**config.mk**
```make
export PLATFORM = ihp-sg13g2
export DESIGN_NAME = operand_load_ctrl_flat
export DESIGN_NICKNAME = d
export VERILOG_FILES = /design/src/rtl/operand_load_ctrl_if.sv /design/src/rtl/operand_load_ctrl.sv /design/src/flat_wrapper.sv
export SDC_FILE = /design/constraint.sdc
export NUM_CORES = 1
export LEC_CHECK = 0
export ABC_CLOCK_PERIOD_IN_PS = 2840
export BUFFER_PORTS_ARGS = -buffer_cell sg13g2_buf_4
export CORE_MARGIN = 20
export CORE_UTILIZATION = 30
export CTS_BUF_LIST = sg13g2_buf_4 sg13g2_buf_8
export CTS_CLUSTER_SIZE = 7
export DETAILED_ROUTE_END_ITERATION = 10
export GPL_TIMING_DRIVEN = 0
export HOLD_SLACK_MARGIN = 0.06
export SLEW_MARGIN = 15
export SYNTH_ARGS = -nofsm -noshare
export SYNTH_HDL_FRONTEND = slang
export SYNTH_SLANG_ARGS = --single-unit
```
**constraint.sdc**
```tcl
create_clock -name CLK -period 2.84 [get_ports CLK]
set_input_delay 0.284 -clock CLK [delete_from_list [all_inputs] [get_ports CLK]]
set_output_delay 0.284 -clock CLK [all_outputs]
set_load 0.1 [all_outputs]
```
**src/rtl/operand_load_ctrl_if.sv**
```systemverilog
`timescale 1ns/1ps
// Byte-stream side (UART receive, datapath done) and operand-memory side of
// the operand load controller, grouped as one bundle.
interface operand_load_ctrl_if;
  logic [7:0] Rx_Byte_in;
  logic       Rx_Valid_in;
  logic       Alu_Done_in;
  logic [7:0] Rx_Byte_out;
  logic       Load_MSB_a_en_out;
  logic       Load_LSB_a_en_out;
  logic       Load_MSB_b_en_out;
  logic       Load_LSB_b_en_out;
  logic [7:0] Opcode_out;
  logic       Start_out;
  logic       Busy_out;
  logic       Timeout_err_out;
  logic       Overrun_err_out;

  modport slave (
    input  Rx_Byte_in, Rx_Valid_in, Alu_Done_in,
    output Rx_Byte_out, Load_MSB_a_en_out, Load_LSB_a_en_out,
           Load_MSB_b_en_out, Load_LSB_b_en_out, Opcode_out,
           Start_out, Busy_out, Timeout_err_out, Overrun_err_out
  );

  modport master (
    output Rx_Byte_in, Rx_Valid_in, Alu_Done_in,
    input  Rx_Byte_out, Load_MSB_a_en_out, Load_LSB_a_en_out,
           Load_MSB_b_en_out, Load_LSB_b_en_out, Opcode_out,
           Start_out, Busy_out, Timeout_err_out, Overrun_err_out
  );
endinterface

```
**src/rtl/operand_load_ctrl.sv**
```systemverilog
`timescale 1ns/1ps
// Parses 5-byte command frames (opcode, aMSB, aLSB, bMSB, bLSB) into operand
// load strobes, starts the datapath and waits for completion.
module operand_load_ctrl #(
  parameter int TIMEOUT_CYCLES = 100000,
  parameter int CNT_W          = 17
) (
  input  logic                CLK,
  input  logic                RST,
  operand_load_ctrl_if.slave  bus
);

  typedef enum logic [2:0] {
    IDLE, GET_AMSB, GET_ALSB, GET_BMSB, GET_BLSB, START, WAIT_DONE
  } state_t;

  // The counter never holds TIMEOUT_CYCLES itself: abort fires on the cycle
  // the increment would reach it.
  localparam logic [CNT_W-1:0] CNT_LAST = CNT_W'(TIMEOUT_CYCLES - 1);

  state_t           state_q, state_d;
  logic [CNT_W-1:0] cnt_q, cnt_d;
  logic [7:0]       byte_q, byte_d;
  logic [7:0]       opcode_q, opcode_d;
  logic [3:0]       en_q, en_d;
  logic             start_q, start_d;
  logic             tmo_q, tmo_d;
  logic             ovr_q, ovr_d;
  logic             busy_q, busy_d;

  always_ff @(posedge CLK or negedge RST) begin
    if (!RST) begin
      state_q  <= IDLE;
      cnt_q    <= '0;
      byte_q   <= 8'h00;
      opcode_q <= 8'h00;
      en_q     <= 4'b0000;
      start_q  <= 1'b0;
      tmo_q    <= 1'b0;
      ovr_q    <= 1'b0;
      busy_q   <= 1'b0;
    end else begin
      state_q  <= state_d;
      cnt_q    <= cnt_d;
      byte_q   <= byte_d;
      opcode_q <= opcode_d;
      en_q     <= en_d;
      start_q  <= start_d;
      tmo_q    <= tmo_d;
      ovr_q    <= ovr_d;
      busy_q   <= busy_d;
    end
  end

  always_comb begin
    state_d  = state_q;
    cnt_d    = cnt_q;
    byte_d   = byte_q;
    opcode_d = opcode_q;
    en_d     = 4'b0000;
    start_d  = 1'b0;
    tmo_d    = 1'b0;
    ovr_d    = 1'b0;

    unique case (state_q)
      IDLE: begin
        if (bus.Rx_Valid_in) begin
          opcode_d = bus.Rx_Byte_in;
          cnt_d    = '0;
          state_d  = GET_AMSB;
        end
      end

      GET_AMSB, GET_ALSB, GET_BMSB, GET_BLSB: begin
        if (bus.Rx_Valid_in) begin
          // Enable bit order: {a MSB, a LSB, b MSB, b LSB}
          byte_d = bus.Rx_Byte_in;
          cnt_d  = '0;
          unique case (state_q)
            GET_AMSB: begin en_d = 4'b1000; state_d = GET_ALSB; end
            GET_ALSB: begin en_d = 4'b0100; state_d = GET_BMSB; end
            GET_BMSB: begin en_d = 4'b0010; state_d = GET_BLSB; end
            default:  begin en_d = 4'b0001; state_d = START;    end
          endcase
        end else if (cnt_q == CNT_LAST) begin
          cnt_d   = '0;
          tmo_d   = 1'b1;
          state_d = IDLE;
        end else begin
          cnt_d = cnt_q + CNT_W'(1);
        end
      end

      START: begin
        start_d = 1'b1;
        ovr_d   = bus.Rx_Valid_in;
        state_d = WAIT_DONE;
      end

      WAIT_DONE: begin
        ovr_d = bus.Rx_Valid_in;
        if (bus.Alu_Done_in) begin
          state_d = IDLE;
        end
      end

      default: begin
        state_d = IDLE;
        cnt_d   = '0;
      end
    endcase

    busy_d = (state_d != IDLE);
  end

  assign bus.Rx_Byte_out       = byte_q;
  assign bus.Load_MSB_a_en_out = en_q[3];
  assign bus.Load_LSB_a_en_out = en_q[2];
  assign bus.Load_MSB_b_en_out = en_q[1];
  assign bus.Load_LSB_b_en_out = en_q[0];
  assign bus.Opcode_out        = opcode_q;
  assign bus.Start_out         = start_q;
  assign bus.Busy_out          = busy_q;
  assign bus.Timeout_err_out   = tmo_q;
  assign bus.Overrun_err_out   = ovr_q;

endmodule

```
**src/flat_wrapper.sv**
```systemverilog
// flat-port wrapper written by rule: the top's interface ports become plain ports
module operand_load_ctrl_flat 
#(
  parameter int TIMEOUT_CYCLES = 100000,
  parameter int CNT_W          = 17
)
  (CLK, RST, bus_Rx_Byte_in, bus_Rx_Valid_in, bus_Alu_Done_in, bus_Rx_Byte_out, bus_Load_MSB_a_en_out, bus_Load_LSB_a_en_out, bus_Load_MSB_b_en_out, bus_Load_LSB_b_en_out, bus_Opcode_out, bus_Start_out, bus_Busy_out, bus_Timeout_err_out, bus_Overrun_err_out);
  operand_load_ctrl_if bus_i ();
  input  logic CLK;
  input  logic RST;
  input wire logic [$bits(bus_i.Rx_Byte_in)-1:0] bus_Rx_Byte_in;
  input wire logic [$bits(bus_i.Rx_Valid_in)-1:0] bus_Rx_Valid_in;
  input wire logic [$bits(bus_i.Alu_Done_in)-1:0] bus_Alu_Done_in;
  output wire logic [$bits(bus_i.Rx_Byte_out)-1:0] bus_Rx_Byte_out;
  output wire logic [$bits(bus_i.Load_MSB_a_en_out)-1:0] bus_Load_MSB_a_en_out;
  output wire logic [$bits(bus_i.Load_LSB_a_en_out)-1:0] bus_Load_LSB_a_en_out;
  output wire logic [$bits(bus_i.Load_MSB_b_en_out)-1:0] bus_Load_MSB_b_en_out;
  output wire logic [$bits(bus_i.Load_LSB_b_en_out)-1:0] bus_Load_LSB_b_en_out;
  output wire logic [$bits(bus_i.Opcode_out)-1:0] bus_Opcode_out;
  output wire logic [$bits(bus_i.Start_out)-1:0] bus_Start_out;
  output wire logic [$bits(bus_i.Busy_out)-1:0] bus_Busy_out;
  output wire logic [$bits(bus_i.Timeout_err_out)-1:0] bus_Timeout_err_out;
  output wire logic [$bits(bus_i.Overrun_err_out)-1:0] bus_Overrun_err_out;
  assign bus_i.Rx_Byte_in = bus_Rx_Byte_in;
  assign bus_i.Rx_Valid_in = bus_Rx_Valid_in;
  assign bus_i.Alu_Done_in = bus_Alu_Done_in;
  assign bus_Rx_Byte_out = bus_i.Rx_Byte_out;
  assign bus_Load_MSB_a_en_out = bus_i.Load_MSB_a_en_out;
  assign bus_Load_LSB_a_en_out = bus_i.Load_LSB_a_en_out;
  assign bus_Load_MSB_b_en_out = bus_i.Load_MSB_b_en_out;
  assign bus_Load_LSB_b_en_out = bus_i.Load_LSB_b_en_out;
  assign bus_Opcode_out = bus_i.Opcode_out;
  assign bus_Start_out = bus_i.Start_out;
  assign bus_Busy_out = bus_i.Busy_out;
  assign bus_Timeout_err_out = bus_i.Timeout_err_out;
  assign bus_Overrun_err_out = bus_i.Overrun_err_out;
  operand_load_ctrl #(.TIMEOUT_CYCLES(TIMEOUT_CYCLES), .CNT_W(CNT_W)) u_core (.CLK(CLK), .RST(RST), .bus(bus_i));
endmodule
```
==> impl_metrics.ini, run 1 <==
[outcome]
status = finished clean

[timing]
drv_fanout = 0
clock-skew-final_ns = 0.008374
max_clock_freq_mhz = 589.4
rsz0062_at_grt = no
max-slew-margin-rel = 0.8456
final_max_slew_viol_count = 0
finalCritPeriodShare = 0.5974
tns_ns = 0
tightest_slew_ns = 0.3871
hold_viol_final = 0
setup_slack_ns = 1.143
fin_crit_ns = 1.697
finalSetupViolCount = 0

[route]
routedWlPerCell_um = 27.46
drt_wl_total_mm = 7.332
dr_wl_metal4_um = 136
viasPerCell = 6.419
dr.pass1.iters = 4
route.metal3.wl_mm = 3.348
wl_metal2_mm = 3.847
drt_iter0_drc = 45
ant_nets = 0
via_count = 1714
drc = 0

[power_and_ir_drop]
powerDensity_mw_per_mm2 = 545.1
leakage_nw = 476.2
ir_drop_uv = 3917

[worst_setup_path]
crit_path_start_kind = register
cp.required_ns = 2.95
crit_fanout = 8
worst-endpoint-arrival_ns = 1.80
crit_type = reg2reg
path_common_cell = buf_1
endpoint_kind = register
r2r_start = u_core.state_q[0]$_DFF_PN0_
cpMaxStageDelayCell = buf_1
crit_family = buffers and inverters
max_stage_delay_ns = 0.21
crit_start = u_core.state_q[0]$_DFF_PN0_
critical_path.cell_chain = buf_2 -> buf_1 -> or2_1 -> buf_1 -> o21ai_1 -> buf_1 -> buf_1 -> buf_1 -> buf_1 -> o21ai_1 -> o21ai_1
critPathBufInv = 7

[global_routing]
grt_pass1_vias = 1642
grt_pass1_wl_mm = 11.21
grt_max_degree = 9
grtUsageTotal = 0.04347
antenna_found_initial = 0
grt.overflow.total = 0

[hold_path]
hold_path.class = in2reg
hold_start = bus_Rx_Byte_in[6]

[clocking]
cts_sinks = 44
cts_buffers = 9
clk_pin_slew_ns = 0.05
cts_max_level = 3
post-cts-setup-buffers = 0
cts_tree = built
cts_resized = 0
cts_root_buffer = buf_4
cts_max_path_buffers = 2
hold_buffers = 0
worstSkewPairLatency_ns = 0.23

[die]
die_height_um = 152.2
start_util = 0.3191
die_area_sq_mm = 0.02317
nWellTaps = 0
num_rows = 28
core_area_sq_mm = 0.01184
ioPinCount = 36
die_w_um = 152.2

[finish]
drive_gt1_frac = 0.1910
layout_common_cells = 44 x dfrbpq_1, 43 x buf_4, 25 x buf_1, 20 x o21ai_1, 17 x mux2_1
syn_to_final_growth_pct = 20.56
nets = 277
diodes = 0
final_common_cell = dfrbpq_1

[yosys]
synth_seq_cells = 44
syn_area_per_cell_sq_um = 18.70
netlist_area_sq_mm = 0.003778
ys_warn_count = 1
synthDistinctLibCells = 28
syn-num-nets = 214
ys_seq_area_frac = 0.5706
syn_inst = 202

[flow_run]
maxCapViolations = 0

[placed_design]
numPortBuffers = 34
dp_hpwl_mm = 5.637
routabilityCongestion = 0.5501
dp_slack_ns = 1.127
-- cell type report --
type	count	area, sq um
fillers	756	7283
multi-input cells	139	1491
clock inverters	4	21.77
clock buffers	9	130.6
inverters	8	43.55
repair buffers	52	624.2
plain buffers	11	87.09
flip-flops and latches	44	2156
-- cell usage after synthesis --
library cell / instances / share of area
buf_2: 4 / 0.0096
dfrbpq_1: 44 / 0.57
a21o_1: 4 / 0.013
nor4_2: 1 / 0.0058
nor4_1: 5 / 0.014
nor2b_1: 3 / 0.0072
nand2_1: 10 / 0.019
inv_1: 8 / 0.012
or4_1: 1 / 0.0038
nor2_2: 2 / 0.0058
nor3_1: 4 / 0.0096
nand2b_1: 3 / 0.0072
buf_1: 7 / 0.013
nor3_2: 1 / 0.0043
a21oi_1: 14 / 0.034
and2_1: 5 / 0.012
o21ai_1: 20 / 0.048
xnor2_1: 2 / 0.0077
xor2_1: 1 / 0.0038
and4_1: 4 / 0.015
or2_1: 3 / 0.0072
nor2_1: 12 / 0.023
nand3_1: 15 / 0.036
and3_1: 1 / 0.0034
mux2_1: 17 / 0.082
nand4_1: 8 / 0.023
or3_1: 1 / 0.0034
a22oi_1: 2 / 0.0057
-- power by group --
group	internal, mW	total, mW	switching (mW)
combinational	0.346	1.08	0.738
sequential	1.07	1.14	0.0652
clock	0.121	0.262	0.141
-- stage by stage --
step             util  instance area, sq um  hold slack, ns  std cells  power (mW)
6_report       0.3847                  4554          0.2476        267       2.483
5_1_grt        0.3847                  4554          0.2202        267       2.582
4_1_cts        0.3847                  4554          0.2354        267       2.506
3_5_place_dp   0.3719                  4402          0.3152        254       2.242
3_3_place_gp   0.3608                  4271          0.3067        236       2.199
2_1_floorplan       -                  3778          0.2837        202       1.920
-- sequential cells by signal, indices dropped and copies added (netlist names) --
signal,flops
u_core.bus.Busy_out,1
u_core.bus.Opcode_out,8
u_core.bus.Overrun_err_out,1
u_core.bus.Rx_Byte_out,8
u_core.bus.Start_out,1
u_core.bus.Timeout_err_out,1
u_core.cnt_q,17
u_core.en_q,4
u_core.state_q,3
-- worst reg2reg max path: stages, from the launching register on --
cell	delay [ns]
dfrbpq_1	0.17
buf_2	0.08
buf_1	0.13
or2_1	0.13
buf_1	0.11
o21ai_1	0.11
buf_1	0.12
buf_1	0.19
buf_1	0.14
buf_1	0.21
o21ai_1	0.13
o21ai_1	0.06
-- kinds of logic (layout without fill, tap and decap cells) --
group / Yosys count / count (layout) / synth area share
AO/OA/AOI/OAI: 40 / 40 / 0.1008
buffers and inverters: 19 / 84 / 0.03458
AND/OR/NAND/NOR: 79 / 79 / 0.2008
flip-flops: 44 / 44 / 0.5706
multiplexers: 17 / 17 / 0.08165
XOR/XNOR: 3 / 3 / 0.01153
-- worst paths after layout --
| check | cells after the start | slack, ns | end |
|---|---|---|---|
| setup / recovery | 11 | 1.14 | u_core.cnt_q[12]$_DFFE_PN0P_ |
| hold / removal | 2 | 0.25 | u_core.bus.Rx_Byte_out[6]$_DFFE_PN0P_ |
| setup reg to reg | 11 | 1.14 | u_core.cnt_q[12]$_DFFE_PN0P_ |
| hold reg to reg | 1 | 0.32 | u_core.bus.Rx_Byte_out[2]$_DFFE_PN0P_ |
| max in group asynchronous | 3 | 2.18 | u_core.cnt_q[4]$_DFFE_PN0P_ |
| min in group asynchronous | 2 | 0.34 | u_core.en_q[0]$_DFF_PN0_ |
-- routing by layer --
layer   part of all wire  GRT usage  vias to the layer above
Metal5                 0          0                        -
Metal4             0.019          0                        0
Metal3              0.46    0.07056                       32
Metal2              0.52     0.1076                      797
Metal1                 -          -                      885
No activity file was read; power rests on OpenSTA's default activity.
==> run 2: changes to the inputs <==
--- a/config.mk
+++ b/config.mk
@@ -5,7 +5,7 @@
 export SDC_FILE = /design/constraint.sdc
 export NUM_CORES = 1
 export LEC_CHECK = 0
-export ABC_CLOCK_PERIOD_IN_PS = 2840
+export ABC_CLOCK_PERIOD_IN_PS = 1680
 export BUFFER_PORTS_ARGS = -buffer_cell sg13g2_buf_4
 export CORE_MARGIN = 20
 export CORE_UTILIZATION = 30
==> constraint.sdc (replaced) <==
create_clock -name CLK -period 1.68 [get_ports CLK]
set_input_delay 0.168 -clock CLK [delete_from_list [all_inputs] [get_ports CLK]]
set_output_delay 0.168 -clock CLK [all_outputs]
set_load 0.1 [all_outputs]
==> run 2 against run 1 <==
Against the previous run: non-clock buffer count rose by 3; power rose by 69%; die area did not move; final area rose by 0.68%; wire length barely moved; count of clock-buffer cells in the layout did not move; sequential power rose by 68%; combinational power rose by 70%; maximum frequency rose by 9.7%; sequential cell count did not move; critical path type unchanged; largest cell class unchanged; largest power group unchanged.
==> impl_metrics.ini, run 2 (synthesis gave the netlist of run 1 again) <==
[outcome]
status = finished clean

[placed_design]
dpl.cell_count = 254
postPlaceCellArea_sq_mm = 0.004402
routabilityCongestion = 0.5501
numPortBuffers = 34
dp_slack_ns = 0.0007869
dp_hpwl_mm = 5.637

[die]
num_rows = 28
die_w_um = 152.2
die_height_um = 152.2
start_util = 0.3191
core_area_sq_mm = 0.01184
nWellTaps = 0
ioPinCount = 36
die_area_sq_mm = 0.02317

[finish]
top_register = u_core.cnt_q
diodes = 0
largest_reg_flops = 17
final_common_cell = dfrbpq_1
nets = 280
final-instance-count-excl-fill = 270
drive_gt1_frac = 0.2074
layout_common_cells = 44 x dfrbpq_1, 43 x buf_4, 23 x buf_1, 20 x o21ai_1, 17 x mux2_1
final_cell_area_sq_mm = 0.004585
fillCellCount = 755
utilization = 0.3873
syn_to_final_growth_pct = 21.37

[worst_setup_path]
worst-endpoint-arrival_ns = 1.65
cp.required_ns = 1.78
endpoint_kind = register
crit_fanout = 8
r2r_cells = 11
crit_path_start_kind = register
crit_type = reg2reg

[timing]
max_clock_freq_mhz = 646.4
setup_slack_ns = 0.1329
fin_crit_ns = 1.547
max-slew-margin-rel = 0.8466
finalCritPeriodShare = 0.9209
hold_viol_final = 0
finalSetupViolCount = 0
tightest_slew_ns = 0.3847
drv_fanout = 0
final_max_slew_viol_count = 0
rsz0062_at_grt = no
clock-skew-final_ns = 0.008201
whs_ns = 0.1320
tns_ns = 0

[route]
routedWlPerCell_um = 27.14
drt_iter0_drc = 42
drt_wl_total_mm = 7.328
ant_nets = 0
drc = 0
via_count = 1720
dr.pass1.iters = 4
viasPerCell = 6.370

[power_and_ir_drop]
leakage_nw = 474.5
clkPwrFrac = 0.105
power_mw = 4.204
p_int_mw = 2.611
pwr-share-comb = 0.438
switching_share = 0.3789
powerDensity_mw_per_mm2 = 917.0
power_frac_seq = 0.457
power_switching_mw = 1.593
ir_drop_uv = 6622

[hold_path]
min_path_cells = 2
hold_path.class = in2reg

[clocking]
cts_max_path_buffers = 2
cts_tree = built
cts_max_level = 3
cts_root_buffer = buf_4
clk_pin_slew_ns = 0.05
cts_buffers = 9
cts_sinks = 44
hold_buffers = 0
worstSkewPairLatency_ns = 0.23

[global_routing]
grt_pass1_wl_mm = 11.21
grt.overflow.total = 0
grtUsageTotal = 0.04347
grt_max_degree = 9
antenna_found_initial = 0
grt_pass1_vias = 1642

[flow_run]
maxCapViolations = 0
[run 2: worst max-delay path, cell delays in order, from the launching register on]
cell and delay (ns):
dfrbpq_1 0.17, buf_2 0.08, buf_1 0.13, or2_1 0.13, buf_1 0.11, o21ai_1 0.11
buf_1 0.12, buf_2 0.14, buf_1 0.12, buf_2 0.15, o21ai_1 0.10, o21ai_1 0.05
[run 2: area by class of cell]
cell class	instances	area (sq um)	share of cell area
clock inverters	4	21.77	0.004749
repair buffers	55	655.0	0.1429
plain buffers	11	87.09	0.01899
inverters	8	43.55	0.009497
clock buffers	9	130.6	0.02849
flip-flops and latches	44	2156	0.4701
multi-input cells	139	1491	0.3253
[run 2: what timing repair did]
item	4_1_cts	5_1_grt
cloned	0	0
setup buffers	0	3
gates resized for setup	1	3
setup endpoints to repair	1	15
pin swaps	0	1
[run 2: routing by layer]
metal / track usage / wire length (um)
Metal3: 0.07056 / 3323
Metal5: 0 / 0
Metal4: 0 / 106
Metal2: 0.1076 / 3898
[run 2: path summary, 6_finish.rpt]
kind                                                        from                               endpoint  slack (ns)
max                                  u_core.state_q[0]$_DFF_PN0_           u_core.cnt_q[12]$_DFFE_PN0P_        0.13
min                                            bus_Rx_Byte_in[6]  u_core.bus.Rx_Byte_out[6]$_DFFE_PN0P_        0.13
max reg2reg                          u_core.state_q[0]$_DFF_PN0_           u_core.cnt_q[12]$_DFFE_PN0P_        0.13
min reg2reg                u_core.bus.Rx_Byte_out[2]$_DFFE_PN0P_  u_core.bus.Rx_Byte_out[2]$_DFFE_PN0P_        0.32
max in group asynchronous                                    RST            u_core.cnt_q[4]$_DFFE_PN0P_        1.13
min in group asynchronous                                    RST               u_core.en_q[0]$_DFF_PN0_        0.23
[run 2: power groups by stage]
stage	Sequential, mW	Clock, mW	Combinational (mW)
floorplan	2.69	0	0.553
detailed placement	1.94	0	1.85
finish	1.92	0.441	1.84
global route	1.94	0.494	1.94
CTS	1.93	0.459	1.85
global placement	1.93	0	1.78
==> run 3: changes to the inputs <==
--- a/config.mk
+++ b/config.mk
@@ -7,6 +7,7 @@
 export LEC_CHECK = 0
 export ABC_CLOCK_PERIOD_IN_PS = 1680
 export BUFFER_PORTS_ARGS = -buffer_cell sg13g2_buf_4
+export CORE_ASPECT_RATIO = 2
 export CORE_MARGIN = 20
 export CORE_UTILIZATION = 30
 export CTS_BUF_LIST = sg13g2_buf_4 sg13g2_buf_8
==> run 3 against run 2 <==
Against the previous run: non-clock buffer count down 2; wire length grew 3.3%; sequential power hardly changed; clock skew is 0.0046 ns lower; largest cell class unchanged; count of clock-buffer cells in the layout is the same.
==> impl_metrics.ini, run 3 (synthesis gave the netlist of run 1 again) <==
[global_routing]
grt_max_degree = 9
grt_util_metal2 = 0.1408
grt_pass1_wl_mm = 11.87
use_metal3 = 0.05723
grtUsageTotal = 0.04727
busiest_layer = Metal2
antenna_found_initial = 0
grt.overflow.total = 0
grt_use_metal4 = 0.002018
grt_pass1_vias = 1741

[clocking]
cts_max_path_buffers = 2
cts_sinks = 44
cts_buffers = 9
cts_max_level = 3
cts_root_buffer = buf_8
cts_tree = built
clk_pin_slew_ns = 0.03
worstSkewPairLatency_ns = 0.17

[timing]
tightest_slew_ns = 0.3467
hold_viol_final = 0
clock-skew-final_ns = 0.003598
finalSetupViolCount = 0
max_clock_freq_mhz = 635.3
finalCritPeriodShare = 0.9369
max-slew-margin-rel = 0.8617
drv_fanout = 0
setup_slack_ns = 0.1060
fin_crit_ns = 1.574
final_max_slew_viol_count = 0
rsz0062_at_grt = no

[finish]
largest_reg_flops = 17
layout_common_cells = 44 x dfrbpq_1, 37 x buf_4, 20 x buf_1, 20 x o21ai_1, 17 x mux2_1
drive_gt1_frac = 0.2127
top_register = u_core.cnt_q
syn_to_final_growth_pct = 23.63
final_cell_area_sq_mm = 0.004670
final-instance-count-excl-fill = 268
nets = 278
diodes = 0
fillCellCount = 780
final_common_cell = dfrbpq_1

[die]
nWellTaps = 0
core_area_sq_mm = 0.01220
start_util = 0.3096
die_height_um = 198.7
ioPinCount = 36
die_w_um = 119.3
die_area_sq_mm = 0.02371
num_rows = 41

[placed_design]
numPortBuffers = 34
postPlaceCellArea_sq_mm = 0.004394
dp_hpwl_mm = 5.907
dpl.cell_count = 253
dp_slack_ns = -0.05274
routabilityCongestion = 0.4905

[power_and_ir_drop]
power_mw = 4.483
powerDensity_mw_per_mm2 = 960.0
leakage_nw = 495.1
ir_drop_uv = 4481

[worst_setup_path]
cpMaxStageDelayCell = dfrbpq_1
critical_path.cell_chain = buf_2 -> buf_1 -> or2_1 -> buf_1 -> xnor2_1 -> nor2_2 -> buf_4 -> buf_2 -> buf_4 -> nand3_1 -> o21ai_1
crit_path_start_kind = register
max_stage_delay_ns = 0.17
endpoint_kind = register
worst-endpoint-arrival_ns = 1.62
crit_type = reg2reg
crit_fanout = 8
cp.required_ns = 1.73

[route]
via_count = 1768
routedWlPerCell_um = 28.26
drc = 0
drt_wl_total_mm = 7.573
viasPerCell = 6.597
dr.pass1.iters = 4
ant_nets = 0
drt_iter0_drc = 157

[flow_run]
maxCapViolations = 0

[hold_path]
hold_path.class = in2reg

[outcome]
status = finished clean
==> run 3: changes by cell type in the layout (fill, tap and decap cells not counted), sizes merged <==
cell,previous run,this run
buf,75,73
==> run 3: per-stage QoR <==
step | TNS, ns | util | hold slack (ns)
floorplan | 0 | - | 0.2650
global placement | 0 | 0.3501 | 0.3098
detailed placement | -0.3154 | 0.3602 | 0.3123
CTS | 0 | 0.3803 | 0.1780
global route | 0 | 0.3828 | 0.1761
finish | 0 | 0.3828 | 0.1906
==> run 3: worst paths after layout <==
path	from	to	slack [ns]	depth (start not counted)
max	u_core.state_q[1]$_DFF_PN0_	u_core.cnt_q[6]$_DFFE_PN0P_	0.11	11
min	bus_Rx_Byte_in[7]	u_core.bus.Opcode_out[7]$_DFFE_PN0P_	0.19	2
max reg2reg	u_core.state_q[1]$_DFF_PN0_	u_core.cnt_q[6]$_DFFE_PN0P_	0.11	11
min reg2reg	u_core.bus.Opcode_out[0]$_DFFE_PN0P_	u_core.bus.Opcode_out[0]$_DFFE_PN0P_	0.32	1
max in group asynchronous	RST	u_core.bus.Opcode_out[1]$_DFFE_PN0P_	1.00	3
min in group asynchronous	RST	u_core.cnt_q[12]$_DFFE_PN0P_	0.36	2
==> run 3: metal layers <==
metal   part of all wire  wire, um
Metal4             0.053       399
Metal2              0.58      4393
Metal3              0.37      2780
Metal5                 0         0
==> run 3: power breakdown <==
group / total [mW] / internal (mW) / switching, mW
registers: 1.92 / 1.82 / 0.105
logic: 1.90 / 0.626 / 1.27
clock network: 0.667 / 0.400 / 0.266
==> run 3: layout make-up <==
cell class	instances	area [sq um]	area share
Timing Repair Buffer	53	656.8	0.1406
Clock inverter	4	21.77	0.004662
Multi-Input combinational cell	139	1491	0.3193
Buffer	11	88.91	0.01904
Sequential cell	44	2156	0.4615
Inverter	8	43.55	0.009324
Clock buffer	9	212.3	0.04545
==> run 3: timing repair <==
item | 4_1_cts | 5_1_grt
pin swaps | 1 | 2
setup endpoints to repair | 13 | 11
hold buffers | 0 | 0
gates resized for setup | 2 | 7
setup buffers | 1 | 1
==> run 3: critical path, delay by kind of cell (launching register included) <==
kind / cells / cell delay [ns]
buf+inv: 6 / 0.69
simple gates: 3 / 0.35
flops: 1 / 0.17
xor+xnor: 1 / 0.14
compound gates: 1 / 0.09
